<file path="src/rtl/hazard_pkg.sv">
// Shared types for the ID/EX hazard controller and the EX-stage operand muxes.
package hazard_pkg;
    typedef enum logic [1:0] {RUN, LU_STALL, BR_FLUSH} hz_state_t;
    typedef enum logic [1:0] {FWD_RF, FWD_EXMEM, FWD_MEMWB} fwd_sel_t;

    localparam int CNT_W = 3;

    // Counter preload for an N-cycle event: the entry cycle is spent in RUN.
    function automatic logic [CNT_W-1:0] cnt_preload(input int cycles);
        return CNT_W'(cycles - 1);
    endfunction
endpackage

</file>
<file path="src/rtl/id_ex_hazard_ctrl_if.sv">
// Decode/EX/MEM hazard inputs and the stall/flush/forward controls they produce.
interface id_ex_hazard_ctrl_if #(
    parameter int REG_ADDR_W = 3
);
    logic [REG_ADDR_W-1:0] id_rs1;
    logic [REG_ADDR_W-1:0] id_rs2;
    logic                  id_uses_rs2;
    logic [REG_ADDR_W-1:0] ex_rd;
    logic                  ex_mem_read;
    logic                  ex_rf_write_en;
    logic [REG_ADDR_W-1:0] mem_rd;
    logic                  mem_rf_write_en;
    logic                  branch_taken;
    logic                  pc_stall;
    logic                  if_id_stall;
    logic                  id_ex_bubble;
    logic                  if_id_flush;
    logic [1:0]            fwd_sel_a;
    logic [1:0]            fwd_sel_b;

    modport master (
        output id_rs1, id_rs2, id_uses_rs2, ex_rd, ex_mem_read, ex_rf_write_en,
               mem_rd, mem_rf_write_en, branch_taken,
        input  pc_stall, if_id_stall, id_ex_bubble, if_id_flush, fwd_sel_a, fwd_sel_b
    );

    modport slave (
        input  id_rs1, id_rs2, id_uses_rs2, ex_rd, ex_mem_read, ex_rf_write_en,
               mem_rd, mem_rf_write_en, branch_taken,
        output pc_stall, if_id_stall, id_ex_bubble, if_id_flush, fwd_sel_a, fwd_sel_b
    );
endinterface

</file>
<file path="src/rtl/hazard_cmp.sv">
// Register-index comparator: does the decode instruction read one stage's destination?
module hazard_cmp #(
    parameter int REG_ADDR_W = 3
) (
    input  logic [REG_ADDR_W-1:0] rs1,
    input  logic [REG_ADDR_W-1:0] rs2,
    input  logic                  uses_rs2,
    input  logic [REG_ADDR_W-1:0] rd,
    output logic                  hit1,
    output logic                  hit2
);
    // R0 is an ordinary register here, so no zero-index exemption.
    assign hit1 = (rs1 == rd);
    assign hit2 = uses_rs2 & (rs2 == rd);
endmodule

</file>
<file path="src/rtl/id_ex_hazard_ctrl.sv">
// Load-use stall and taken-branch flush control beside the ID/EX register.
// Build option FORWARDING_EN: ALU RAW hazards are forwarded instead of stalled.
module id_ex_hazard_ctrl
    import hazard_pkg::*;
#(
    parameter int REG_ADDR_W     = 3,
    parameter int LOAD_USE_STALL = 1,
    parameter int BRANCH_FLUSH   = 2
) (
    input logic                clk,
    input logic                rst,
    id_ex_hazard_ctrl_if.slave hz
);
    localparam logic [CNT_W-1:0] LU_LOAD  = cnt_preload(LOAD_USE_STALL);
    localparam logic [CNT_W-1:0] BR_LOAD  = cnt_preload(BRANCH_FLUSH);
    localparam bit               LU_MULTI = (LOAD_USE_STALL > 1);
    localparam bit               BR_MULTI = (BRANCH_FLUSH > 1);

    hz_state_t        state, state_nxt;
    logic [CNT_W-1:0] cnt, cnt_nxt;
    logic             ex_hit1, ex_hit2, mem_hit1, mem_hit2;
    logic             ex_load, ex_alu, ex_raw;
    logic             long_stall, short_stall;
    logic             pc_stall, if_id_stall, id_ex_bubble, if_id_flush;

    hazard_cmp #(.REG_ADDR_W(REG_ADDR_W)) u_cmp_ex (
        .rs1      (hz.id_rs1),
        .rs2      (hz.id_rs2),
        .uses_rs2 (hz.id_uses_rs2),
        .rd       (hz.ex_rd),
        .hit1     (ex_hit1),
        .hit2     (ex_hit2)
    );

    hazard_cmp #(.REG_ADDR_W(REG_ADDR_W)) u_cmp_mem (
        .rs1      (hz.id_rs1),
        .rs2      (hz.id_rs2),
        .uses_rs2 (hz.id_uses_rs2),
        .rd       (hz.mem_rd),
        .hit1     (mem_hit1),
        .hit2     (mem_hit2)
    );

    assign ex_load = hz.ex_mem_read & hz.ex_rf_write_en;
    assign ex_alu  = hz.ex_rf_write_en & ~hz.ex_mem_read;
    assign ex_raw  = ex_hit1 | ex_hit2;

`ifdef FORWARDING_EN
    assign long_stall  = ex_load & ex_raw;
    assign short_stall = 1'b0;
`else
    // Without forwarding every EX producer stalls the full length; a MEM-only hit needs one cycle.
    assign long_stall  = (ex_load | ex_alu) & ex_raw;
    assign short_stall = hz.mem_rf_write_en & (mem_hit1 | mem_hit2);
`endif

    always_ff @(posedge clk) begin
        if (!rst) begin
            state <= RUN;
            cnt   <= '0;
        end else begin
            state <= state_nxt;
            cnt   <= cnt_nxt;
        end
    end

    // A taken branch overrides everything, including an in-progress stall.
    always_comb begin
        state_nxt = state;
        cnt_nxt   = cnt;
        if (hz.branch_taken) begin
            state_nxt = BR_MULTI ? BR_FLUSH : RUN;
            cnt_nxt   = BR_MULTI ? BR_LOAD : '0;
        end else begin
            case (state)
                RUN: begin
                    if (long_stall && LU_MULTI) begin
                        state_nxt = LU_STALL;
                        cnt_nxt   = LU_LOAD;
                    end
                end
                LU_STALL, BR_FLUSH: begin
                    if (cnt <= CNT_W'(1)) begin
                        state_nxt = RUN;
                        cnt_nxt   = '0;
                    end else begin
                        cnt_nxt = cnt - 1'b1;
                    end
                end
                default: begin
                    state_nxt = RUN;
                    cnt_nxt   = '0;
                end
            endcase
        end
    end

    always_comb begin
        pc_stall     = 1'b0;
        if_id_stall  = 1'b0;
        id_ex_bubble = 1'b0;
        if_id_flush  = 1'b0;
        if (hz.branch_taken || state == BR_FLUSH) begin
            if_id_flush  = 1'b1;
            id_ex_bubble = 1'b1;
        end else if (state == LU_STALL || long_stall || short_stall) begin
            pc_stall     = 1'b1;
            if_id_stall  = 1'b1;
            id_ex_bubble = 1'b1;
        end
    end

    assign hz.pc_stall     = pc_stall;
    assign hz.if_id_stall  = if_id_stall;
    assign hz.id_ex_bubble = id_ex_bubble;
    assign hz.if_id_flush  = if_id_flush;

`ifdef FORWARDING_EN
    fwd_sel_t fwd_a_nxt, fwd_b_nxt, fwd_a_q, fwd_b_q;

    // The EX producer moves to EX/MEM and the MEM producer to MEM/WB as decode enters EX.
    always_comb begin
        fwd_a_nxt = FWD_RF;
        fwd_b_nxt = FWD_RF;
        if (ex_alu && ex_hit1)                   fwd_a_nxt = FWD_EXMEM;
        else if (hz.mem_rf_write_en && mem_hit1) fwd_a_nxt = FWD_MEMWB;
        if (ex_alu && ex_hit2)                   fwd_b_nxt = FWD_EXMEM;
        else if (hz.mem_rf_write_en && mem_hit2) fwd_b_nxt = FWD_MEMWB;
    end

    always_ff @(posedge clk) begin
        if (!rst || id_ex_bubble) begin
            fwd_a_q <= FWD_RF;
            fwd_b_q <= FWD_RF;
        end else begin
            fwd_a_q <= fwd_a_nxt;
            fwd_b_q <= fwd_b_nxt;
        end
    end

    assign hz.fwd_sel_a = fwd_a_q;
    assign hz.fwd_sel_b = fwd_b_q;
`else
    assign hz.fwd_sel_a = 2'b00;
    assign hz.fwd_sel_b = 2'b00;
`endif
endmodule
</file>
<file path="src/flat_wrapper.sv">
// flat-port wrapper written by rule: the top's interface ports become plain ports
module id_ex_hazard_ctrl_flat import hazard_pkg::*;
#(
    parameter int REG_ADDR_W     = 3,
    parameter int LOAD_USE_STALL = 1,
    parameter int BRANCH_FLUSH   = 2
)
  (clk, rst, hz_id_rs1, hz_id_rs2, hz_id_uses_rs2, hz_ex_rd, hz_ex_mem_read, hz_ex_rf_write_en, hz_mem_rd, hz_mem_rf_write_en, hz_branch_taken, hz_pc_stall, hz_if_id_stall, hz_id_ex_bubble, hz_if_id_flush, hz_fwd_sel_a, hz_fwd_sel_b);
  id_ex_hazard_ctrl_if #(.REG_ADDR_W(REG_ADDR_W)) hz_i ();
  input logic clk;
  input logic rst;
  input wire logic [$bits(hz_i.id_rs1)-1:0] hz_id_rs1;
  input wire logic [$bits(hz_i.id_rs2)-1:0] hz_id_rs2;
  input wire logic [$bits(hz_i.id_uses_rs2)-1:0] hz_id_uses_rs2;
  input wire logic [$bits(hz_i.ex_rd)-1:0] hz_ex_rd;
  input wire logic [$bits(hz_i.ex_mem_read)-1:0] hz_ex_mem_read;
  input wire logic [$bits(hz_i.ex_rf_write_en)-1:0] hz_ex_rf_write_en;
  input wire logic [$bits(hz_i.mem_rd)-1:0] hz_mem_rd;
  input wire logic [$bits(hz_i.mem_rf_write_en)-1:0] hz_mem_rf_write_en;
  input wire logic [$bits(hz_i.branch_taken)-1:0] hz_branch_taken;
  output wire logic [$bits(hz_i.pc_stall)-1:0] hz_pc_stall;
  output wire logic [$bits(hz_i.if_id_stall)-1:0] hz_if_id_stall;
  output wire logic [$bits(hz_i.id_ex_bubble)-1:0] hz_id_ex_bubble;
  output wire logic [$bits(hz_i.if_id_flush)-1:0] hz_if_id_flush;
  output wire logic [$bits(hz_i.fwd_sel_a)-1:0] hz_fwd_sel_a;
  output wire logic [$bits(hz_i.fwd_sel_b)-1:0] hz_fwd_sel_b;
  assign hz_i.id_rs1 = hz_id_rs1;
  assign hz_i.id_rs2 = hz_id_rs2;
  assign hz_i.id_uses_rs2 = hz_id_uses_rs2;
  assign hz_i.ex_rd = hz_ex_rd;
  assign hz_i.ex_mem_read = hz_ex_mem_read;
  assign hz_i.ex_rf_write_en = hz_ex_rf_write_en;
  assign hz_i.mem_rd = hz_mem_rd;
  assign hz_i.mem_rf_write_en = hz_mem_rf_write_en;
  assign hz_i.branch_taken = hz_branch_taken;
  assign hz_pc_stall = hz_i.pc_stall;
  assign hz_if_id_stall = hz_i.if_id_stall;
  assign hz_id_ex_bubble = hz_i.id_ex_bubble;
  assign hz_if_id_flush = hz_i.if_id_flush;
  assign hz_fwd_sel_a = hz_i.fwd_sel_a;
  assign hz_fwd_sel_b = hz_i.fwd_sel_b;
  id_ex_hazard_ctrl #(.REG_ADDR_W(REG_ADDR_W), .LOAD_USE_STALL(LOAD_USE_STALL), .BRANCH_FLUSH(BRANCH_FLUSH)) u_core (.clk(clk), .rst(rst), .hz(hz_i));
endmodule
</file>
<file path="config.mk">
export PLATFORM = asap7
export DESIGN_NAME = id_ex_hazard_ctrl_flat
export DESIGN_NICKNAME = d
export VERILOG_FILES = /design/src/rtl/hazard_pkg.sv /design/src/rtl/id_ex_hazard_ctrl_if.sv /design/src/rtl/hazard_cmp.sv /design/src/rtl/id_ex_hazard_ctrl.sv /design/src/flat_wrapper.sv
export SDC_FILE = /design/constraint.sdc
export NUM_CORES = 1
export LEC_CHECK = 0
export BUFFER_PORTS_ARGS = -buffer_cell BUFx4_ASAP7_75t_R
export CORE_AREA = 2.5 2.5 6.6 6.8
export CORNER = TC
export DETAILED_ROUTE_END_ITERATION = 8
export DIE_AREA = 0 0 9.1 9.3
export PLACE_DENSITY = 0.74
export SLEW_MARGIN = 20
export SYNTH_ARGS = -nofsm -noshare
export SYNTH_HDL_FRONTEND = slang
export SYNTH_SLANG_ARGS = --single-unit
</file>
<file path="constraint.sdc">
# times in ps, capacitances in fF
create_clock -name clk -period 220 [get_ports clk]
set_input_delay 22 -clock clk [delete_from_list [all_inputs] [get_ports clk]]
set_output_delay 22 -clock clk [all_outputs]
set_load 3 [all_outputs]
</file>
==> results.json, run 1 <==
{
  "die_area_sq_um": 84.6,
  "hpwlAfterDp_microns": 141,
  "cts.sinks": 4,
  "min_period_over_period_pct": 96.5,
  "placementRows": 15,
  "required_ps": 198,
  "portBuffers": 21,
  "cts_buffers": 3,
  "fp.dieW_microns": 9.10,
  "dieHeight_microns": 9.30,
  "m4_wirelength_microns": 35,
  "max_freq_ghz": 4.71,
  "holdPathStages": 2,
  "wl_m3_microns": 50,
  "synthAdderAreaFrac_pct": 0,
  "grt_max_degree": 6,
  "tns_ps": 0,
  "critical_path_class": "in2out",
  "firstDrtPassIters": 2,
  "io_pins": 27,
  "yosysSeqAreaShare_pct": 20.5,
  "drt-total-wl_microns": 150,
  "drive_above_1_share_pct": 56.7,
  "clockBufferDepth": 2,
  "routabilityCongestion": 0.452,
  "final_nets": 88,
  "cp_max_fo": 2,
  "clock_latency_ps": 34,
  "synth-simple-area-share_pct": 27.2,
  "synthToLayoutAreaGrowth_pct": 52.8,
  "clock_skew_ps": 1.14,
  "hold_class": "in2reg",
  "synth_xor_area_share_pct": 35.4,
  "synth_seq_cells": 4,
  "leakage_nw": 7.23,
  "yosys_warnings": 1,
  "synthDistinctLibCells": 20,
  "slew_headroom_pct": 85.7,
  "outcome": "finished, final reports clean",
  "setup_viol": 0,
  "drc": 0,
  "grt_pass1_vias": 429,
  "routed_via_density": 4.42,
  "netlist_area_sq_um": 5.69,
  "rsz0062_at_grt": "false",
  "placed_cells": 94,
  "track_usage_pct": 2.24,
  "cap_violations": 0,
  "drt_iter0_markers": 6,
  "ir_drop_mv": 1.90,
  "grt_overflow_total": 0,
  "rr_worst_depth": 4,
  "cp.arrival_ps": 190,
  "hold_viol": 0,
  "slew_violations": 0,
  "period_needed_ps": 212,
  "final_antenna_net_count": 0,
  "syn_area_per_cell_sq_um": 0.126,
  "crit_path_start_kind": "input pin",
  "synth_comb_area_leader": "XOR/XNOR gates",
  "cts_tree": "done",
  "worst_pin_slew_ps": 45.7,
  "cts_resized": 0,
  "synth_compound_area_share_pct": 7.44,
  "fin_cells": 97,
  "clkTransAtPathRegs_ps": 9,
  "synth_cells": 45,
  "routedLengthm2_microns": 53,
  "endpoint_kind": "output port",
  "power.density_mw_per_mm2": 8720,
  "num_vias": 429,
  "htreeDepth": 1,
  "post-cts-setup-buffers": 0,
  "coreArea_sq_um": 16.4,
  "antenna-diode-count": 0,
  "root_buffer": "BUFx2",
  "start_util_pct": 34.7,
  "cts_hold_buffers": 0,
  "grt_pass1_wl_microns": 224,
  "wl_per_cell_microns": 1.55,
  "top_layer_used": "M5"
}
-- cell usage after synthesis --
master	number	area, sq um
AND3x2	1	0.102
INVx1	3	0.131
OAI21x1	1	0.117
TIELOx1	1	0.0437
OA211x2	1	0.117
OA21x2	1	0.102
NAND2x1	3	0.262
XNOR2x2	6	0.962
AND2x2	3	0.262
OR2x2	1	0.0875
AND4x2	1	0.117
AND5x1	2	0.233
NOR2x1	1	0.0875
BUFx2	5	0.365
AND4x1	2	0.204
OR4x1	1	0.102
AO21x1	1	0.0875
XNOR2x1	6	1.05
DFFHQNx1	4	1.17
AND3x1	1	0.0875
-- critical path, cell delays in order --
cell and delay [ps]:
BUFx4 22, XNOR2x2 35, AND4x1 17, OR4x1 41
OR2x2 25, BUFx4 28
-- cells in the final DEF (no fill, tap or decap), types with 2 or more instances in the layout --
master and instances:
AND5x1 2, BUFx2 3, AND2x2 3, BUFx4 21, DFFHQNx1 4, NAND2x1 3, INVx1 3, XNOR2x2 6
XNOR2x1 6, AND4x1 2, TIELOx1 4
-- power breakdown --
part	internal [W]	switching [W]	total, W
sequential	0.0000223	0.000000493	0.0000228
combinational	0.0000192	0.0000122	0.0000314
clock	0.0000137	0.00000791	0.0000216
total	0.0000552	0.0000206	0.0000758
-- per-layer routing --
metal	vias to the layer above	global-route usage [%]
M1	176	-
M2	205	4.60
M3	36	3.18
M4	12	2.13
M5	0	1.39
M6	0	0
M7	-	0
-- registers in the layout, indices dropped and copies added, names as in the netlist --
name and count:
u_core.cnt 3, u_core.state 1
-- logic make-up after synthesis --
logic type | Yosys count
buffers and inverters | 8
other | 1
AO/OA/AOI/OAI | 4
AND/OR/NAND/NOR | 16
flip-flops | 4
XOR/XNOR | 12
-- path summary, 6_finish.rpt --
kind / from / to / slack (ps)
setup / recovery: hz_mem_rd[0] / hz_id_ex_bubble / 8
hold / removal: rst / u_core.state[1] / 16
setup reg to reg: u_core.state[1] / u_core.cnt[1] / 45
hold reg to reg: u_core.cnt[2] / u_core.cnt[2] / 67
-- stage by stage --
step	hold slack, ps	cell area [sq um]	power (W)	utilization, %	setup WS, ps
floorplan	25.1	5.82	0.0000414	-	35.6
global placement	53.1	8.47	0.0000546	51.6	7.72
detailed placement	53.3	8.47	0.0000548	51.6	7.24
CTS	16.4	8.69	0.0000762	53.0	7.04
global route	15.2	8.69	0.0000788	53.0	3.26
finish	16.4	8.69	0.0000758	53.0	7.81
-- cell type report --
cell class                 count  area [sq um]
multi-input combinational     32          3.98
fill                          99          7.71
timing repair buffer          21          2.14
sequential                     4          1.17
tap                           30         0.875
clock buffer                   3         0.219
tie                            4         0.175
inverter                       3         0.131
Power figures use the tool's default switching activity.
==> run 2, diff against run 1 <==
==> constraint.sdc (replaced) <==
# times in ps, capacitances in fF
create_clock -name clk -period 220 [get_ports clk]
set_input_delay 44 -clock clk [delete_from_list [all_inputs] [get_ports clk]]
set_output_delay 44 -clock clk [all_outputs]
set_load 3 [all_outputs]
==> results.json, run 2 (synthesis gave the netlist of run 1 again) <==
{
  "period_needed_ps": 238,
  "dieHeight_microns": 9.30,
  "cts_buffers": 3,
  "rsz0062_at_grt": "true",
  "clock_power_share_pct": 26.3,
  "switchingPower_w": 0.0000212,
  "hpwlAfterDp_microns": 142,
  "synthToLayoutAreaGrowth_pct": 71.5,
  "violations": "negative setup slack",
  "crit_path_start_kind": "input pin",
  "setup_viol": 3,
  "layout_common_cells": "9 x BUFx6f, 6 x XNOR2x1, 6 x XNOR2x2, 6 x BUFx4",
  "power.density_mw_per_mm2": 8390,
  "slew_violations": 0,
  "cpPeakStageDelay_ps": 34,
  "endpoint_kind": "output port",
  "routed_via_density": 4.73,
  "clock_latency_ps": 34,
  "cp_cell_sequence": "BUFx12f > XNOR2x2 > AND4x2 > OR4x1 > AND3x2 > BUFx6f",
  "grt_pass1_vias": 469,
  "num_vias": 459,
  "portBuffers": 21,
  "clockBufferDepth": 2,
  "clkTransAtPathRegs_ps": 9,
  "swShare_pct": 25.9,
  "dpl_worst_slack_ps": -37.4,
  "min_period_over_period_pct": 108,
  "final_antenna_net_count": 0,
  "largest_reg_flops": 3,
  "start_util_pct": 34.7,
  "max_freq_ghz": 4.20,
  "rr_worst_depth": 4,
  "timing.final.ws_setup_ps": -18.1,
  "place_area_sq_um": 8.47,
  "grt_max_degree": 6,
  "clock_skew_ps": 1.03,
  "slew_headroom_pct": 85.6,
  "htreeDepth": 1,
  "worst_pin_slew_ps": 46.1,
  "ir_drop_mv": 2.05,
  "critical_path_class": "in2out",
  "die_area_sq_um": 84.6,
  "critPathSlowestCell": "AND4x2",
  "placementRows": 15,
  "hold_class": "in2reg",
  "hold_viol": 0,
  "outcome": "finished, violations left",
  "cp_max_fo": 2,
  "root_buffer": "BUFx2",
  "required_ps": 176,
  "fp.dieW_microns": 9.10,
  "routabilityCongestion": 0.453,
  "drt-total-wl_microns": 169,
  "final_nets": 88,
  "fin_cells": 97,
  "grt_overflow_total": 0,
  "placed_cells": 94,
  "drive_above_1_share_pct": 56.7,
  "antenna-diode-count": 0,
  "track_usage_pct": 2.55,
  "regMostFlops": "u_core.cnt",
  "grt_pass1_wl_microns": 257,
  "drt_iter0_markers": 0,
  "coreArea_sq_um": 16.4,
  "cts_tree": "done",
  "p_seq_share_pct": 27.9,
  "finalInstanceArea_sq_um": 9.75,
  "fin_util_pct": 59.5,
  "layout_commonest_cell": "BUFx6f",
  "io_pins": 27,
  "firstDrtPassIters": 1,
  "drc": 0,
  "cp.arrival_ps": 194,
  "cap_violations": 0,
  "crit_family": "simple AND/OR/NAND/NOR gates",
  "internal-power_w": 0.0000606,
  "holdPathStages": 2,
  "cts.sinks": 4,
  "wl_per_cell_microns": 1.74,
  "worstSetupPathDepth": 6,
  "leakage_nw": 9.33,
  "power_w": 0.0000818,
  "combPwrFrac_pct": 45.8,
  "reg_top3": "u_core.cnt (3), u_core.state (1)",
  "crit_buf_inv": 2
}
==> run 2: cell count changes in the layout (fill, tap and decap cells not counted) <==
cell and delta:
BUFx4 -15, BUFx6f +9, BUFx12f +4, BUFx4f +2
==> run 2: final timing paths <==
path	slack, ps	start	endpoint
worst max-delay path	-18	hz_id_rs1[1]	hz_if_id_stall
worst min-delay path	39	rst	u_core.state[1]
worst max register to register	44	u_core.state[1]	u_core.cnt[1]
worst min register to register	67	u_core.cnt[2]	u_core.cnt[2]
==> run 2: layout make-up <==
class	instances	area, sq um
Inverter	3	0.131
Timing Repair Buffer	21	3.21
Sequential cell	4	1.17
Fill cell	81	6.65
Tap cell	30	0.875
Multi-Input combinational cell	32	3.98
Clock buffer	3	0.219
Tie cell	4	0.175
==> run 2: per-layer routing <==
layer	global-route usage, %	wire length, microns	share of wire [%]	vias to the layer above
M5	1.39	9	5.3	0
M2	5.20	61	36	240
M1	-	-	-	177
M6	0	0	0	0
M3	4.00	65	38	32
M4	2.18	33	20	10
M7	0	0	0	-
==> run 2: metrics by stage <==
stage / TNS, ps / hold WS, ps
finish: -53.5 / 39.1
global route: -66.6 / 38.4
CTS: -54.5 / 38.9
detailed placement: -108 / 67.1
global placement: -107 / 65.3
floorplan: -4.73 / 47.1
==> run 2: power groups by stage <==
stage | clock, W | sequential (W) | combinational, W
final | 0.0000215 | 0.0000228 | 0.0000374
after global placement | 0 | 0.0000232 | 0.0000314
after detailed placement | 0 | 0.0000232 | 0.0000317
after CTS | 0.0000218 | 0.0000228 | 0.0000376
after global routing | 0.0000232 | 0.0000229 | 0.0000388
after floorplan | 0 | 0.0000232 | 0.0000187
==> run 2: timing repair <==
action / 4_1_cts / 5_1_grt
hold buffers: 0 / 0
gates resized for setup: 32 / 0
setup buffers: 0 / 0
pin swaps: 13 / 1
endpoints found under the setup margin: 3 / 3
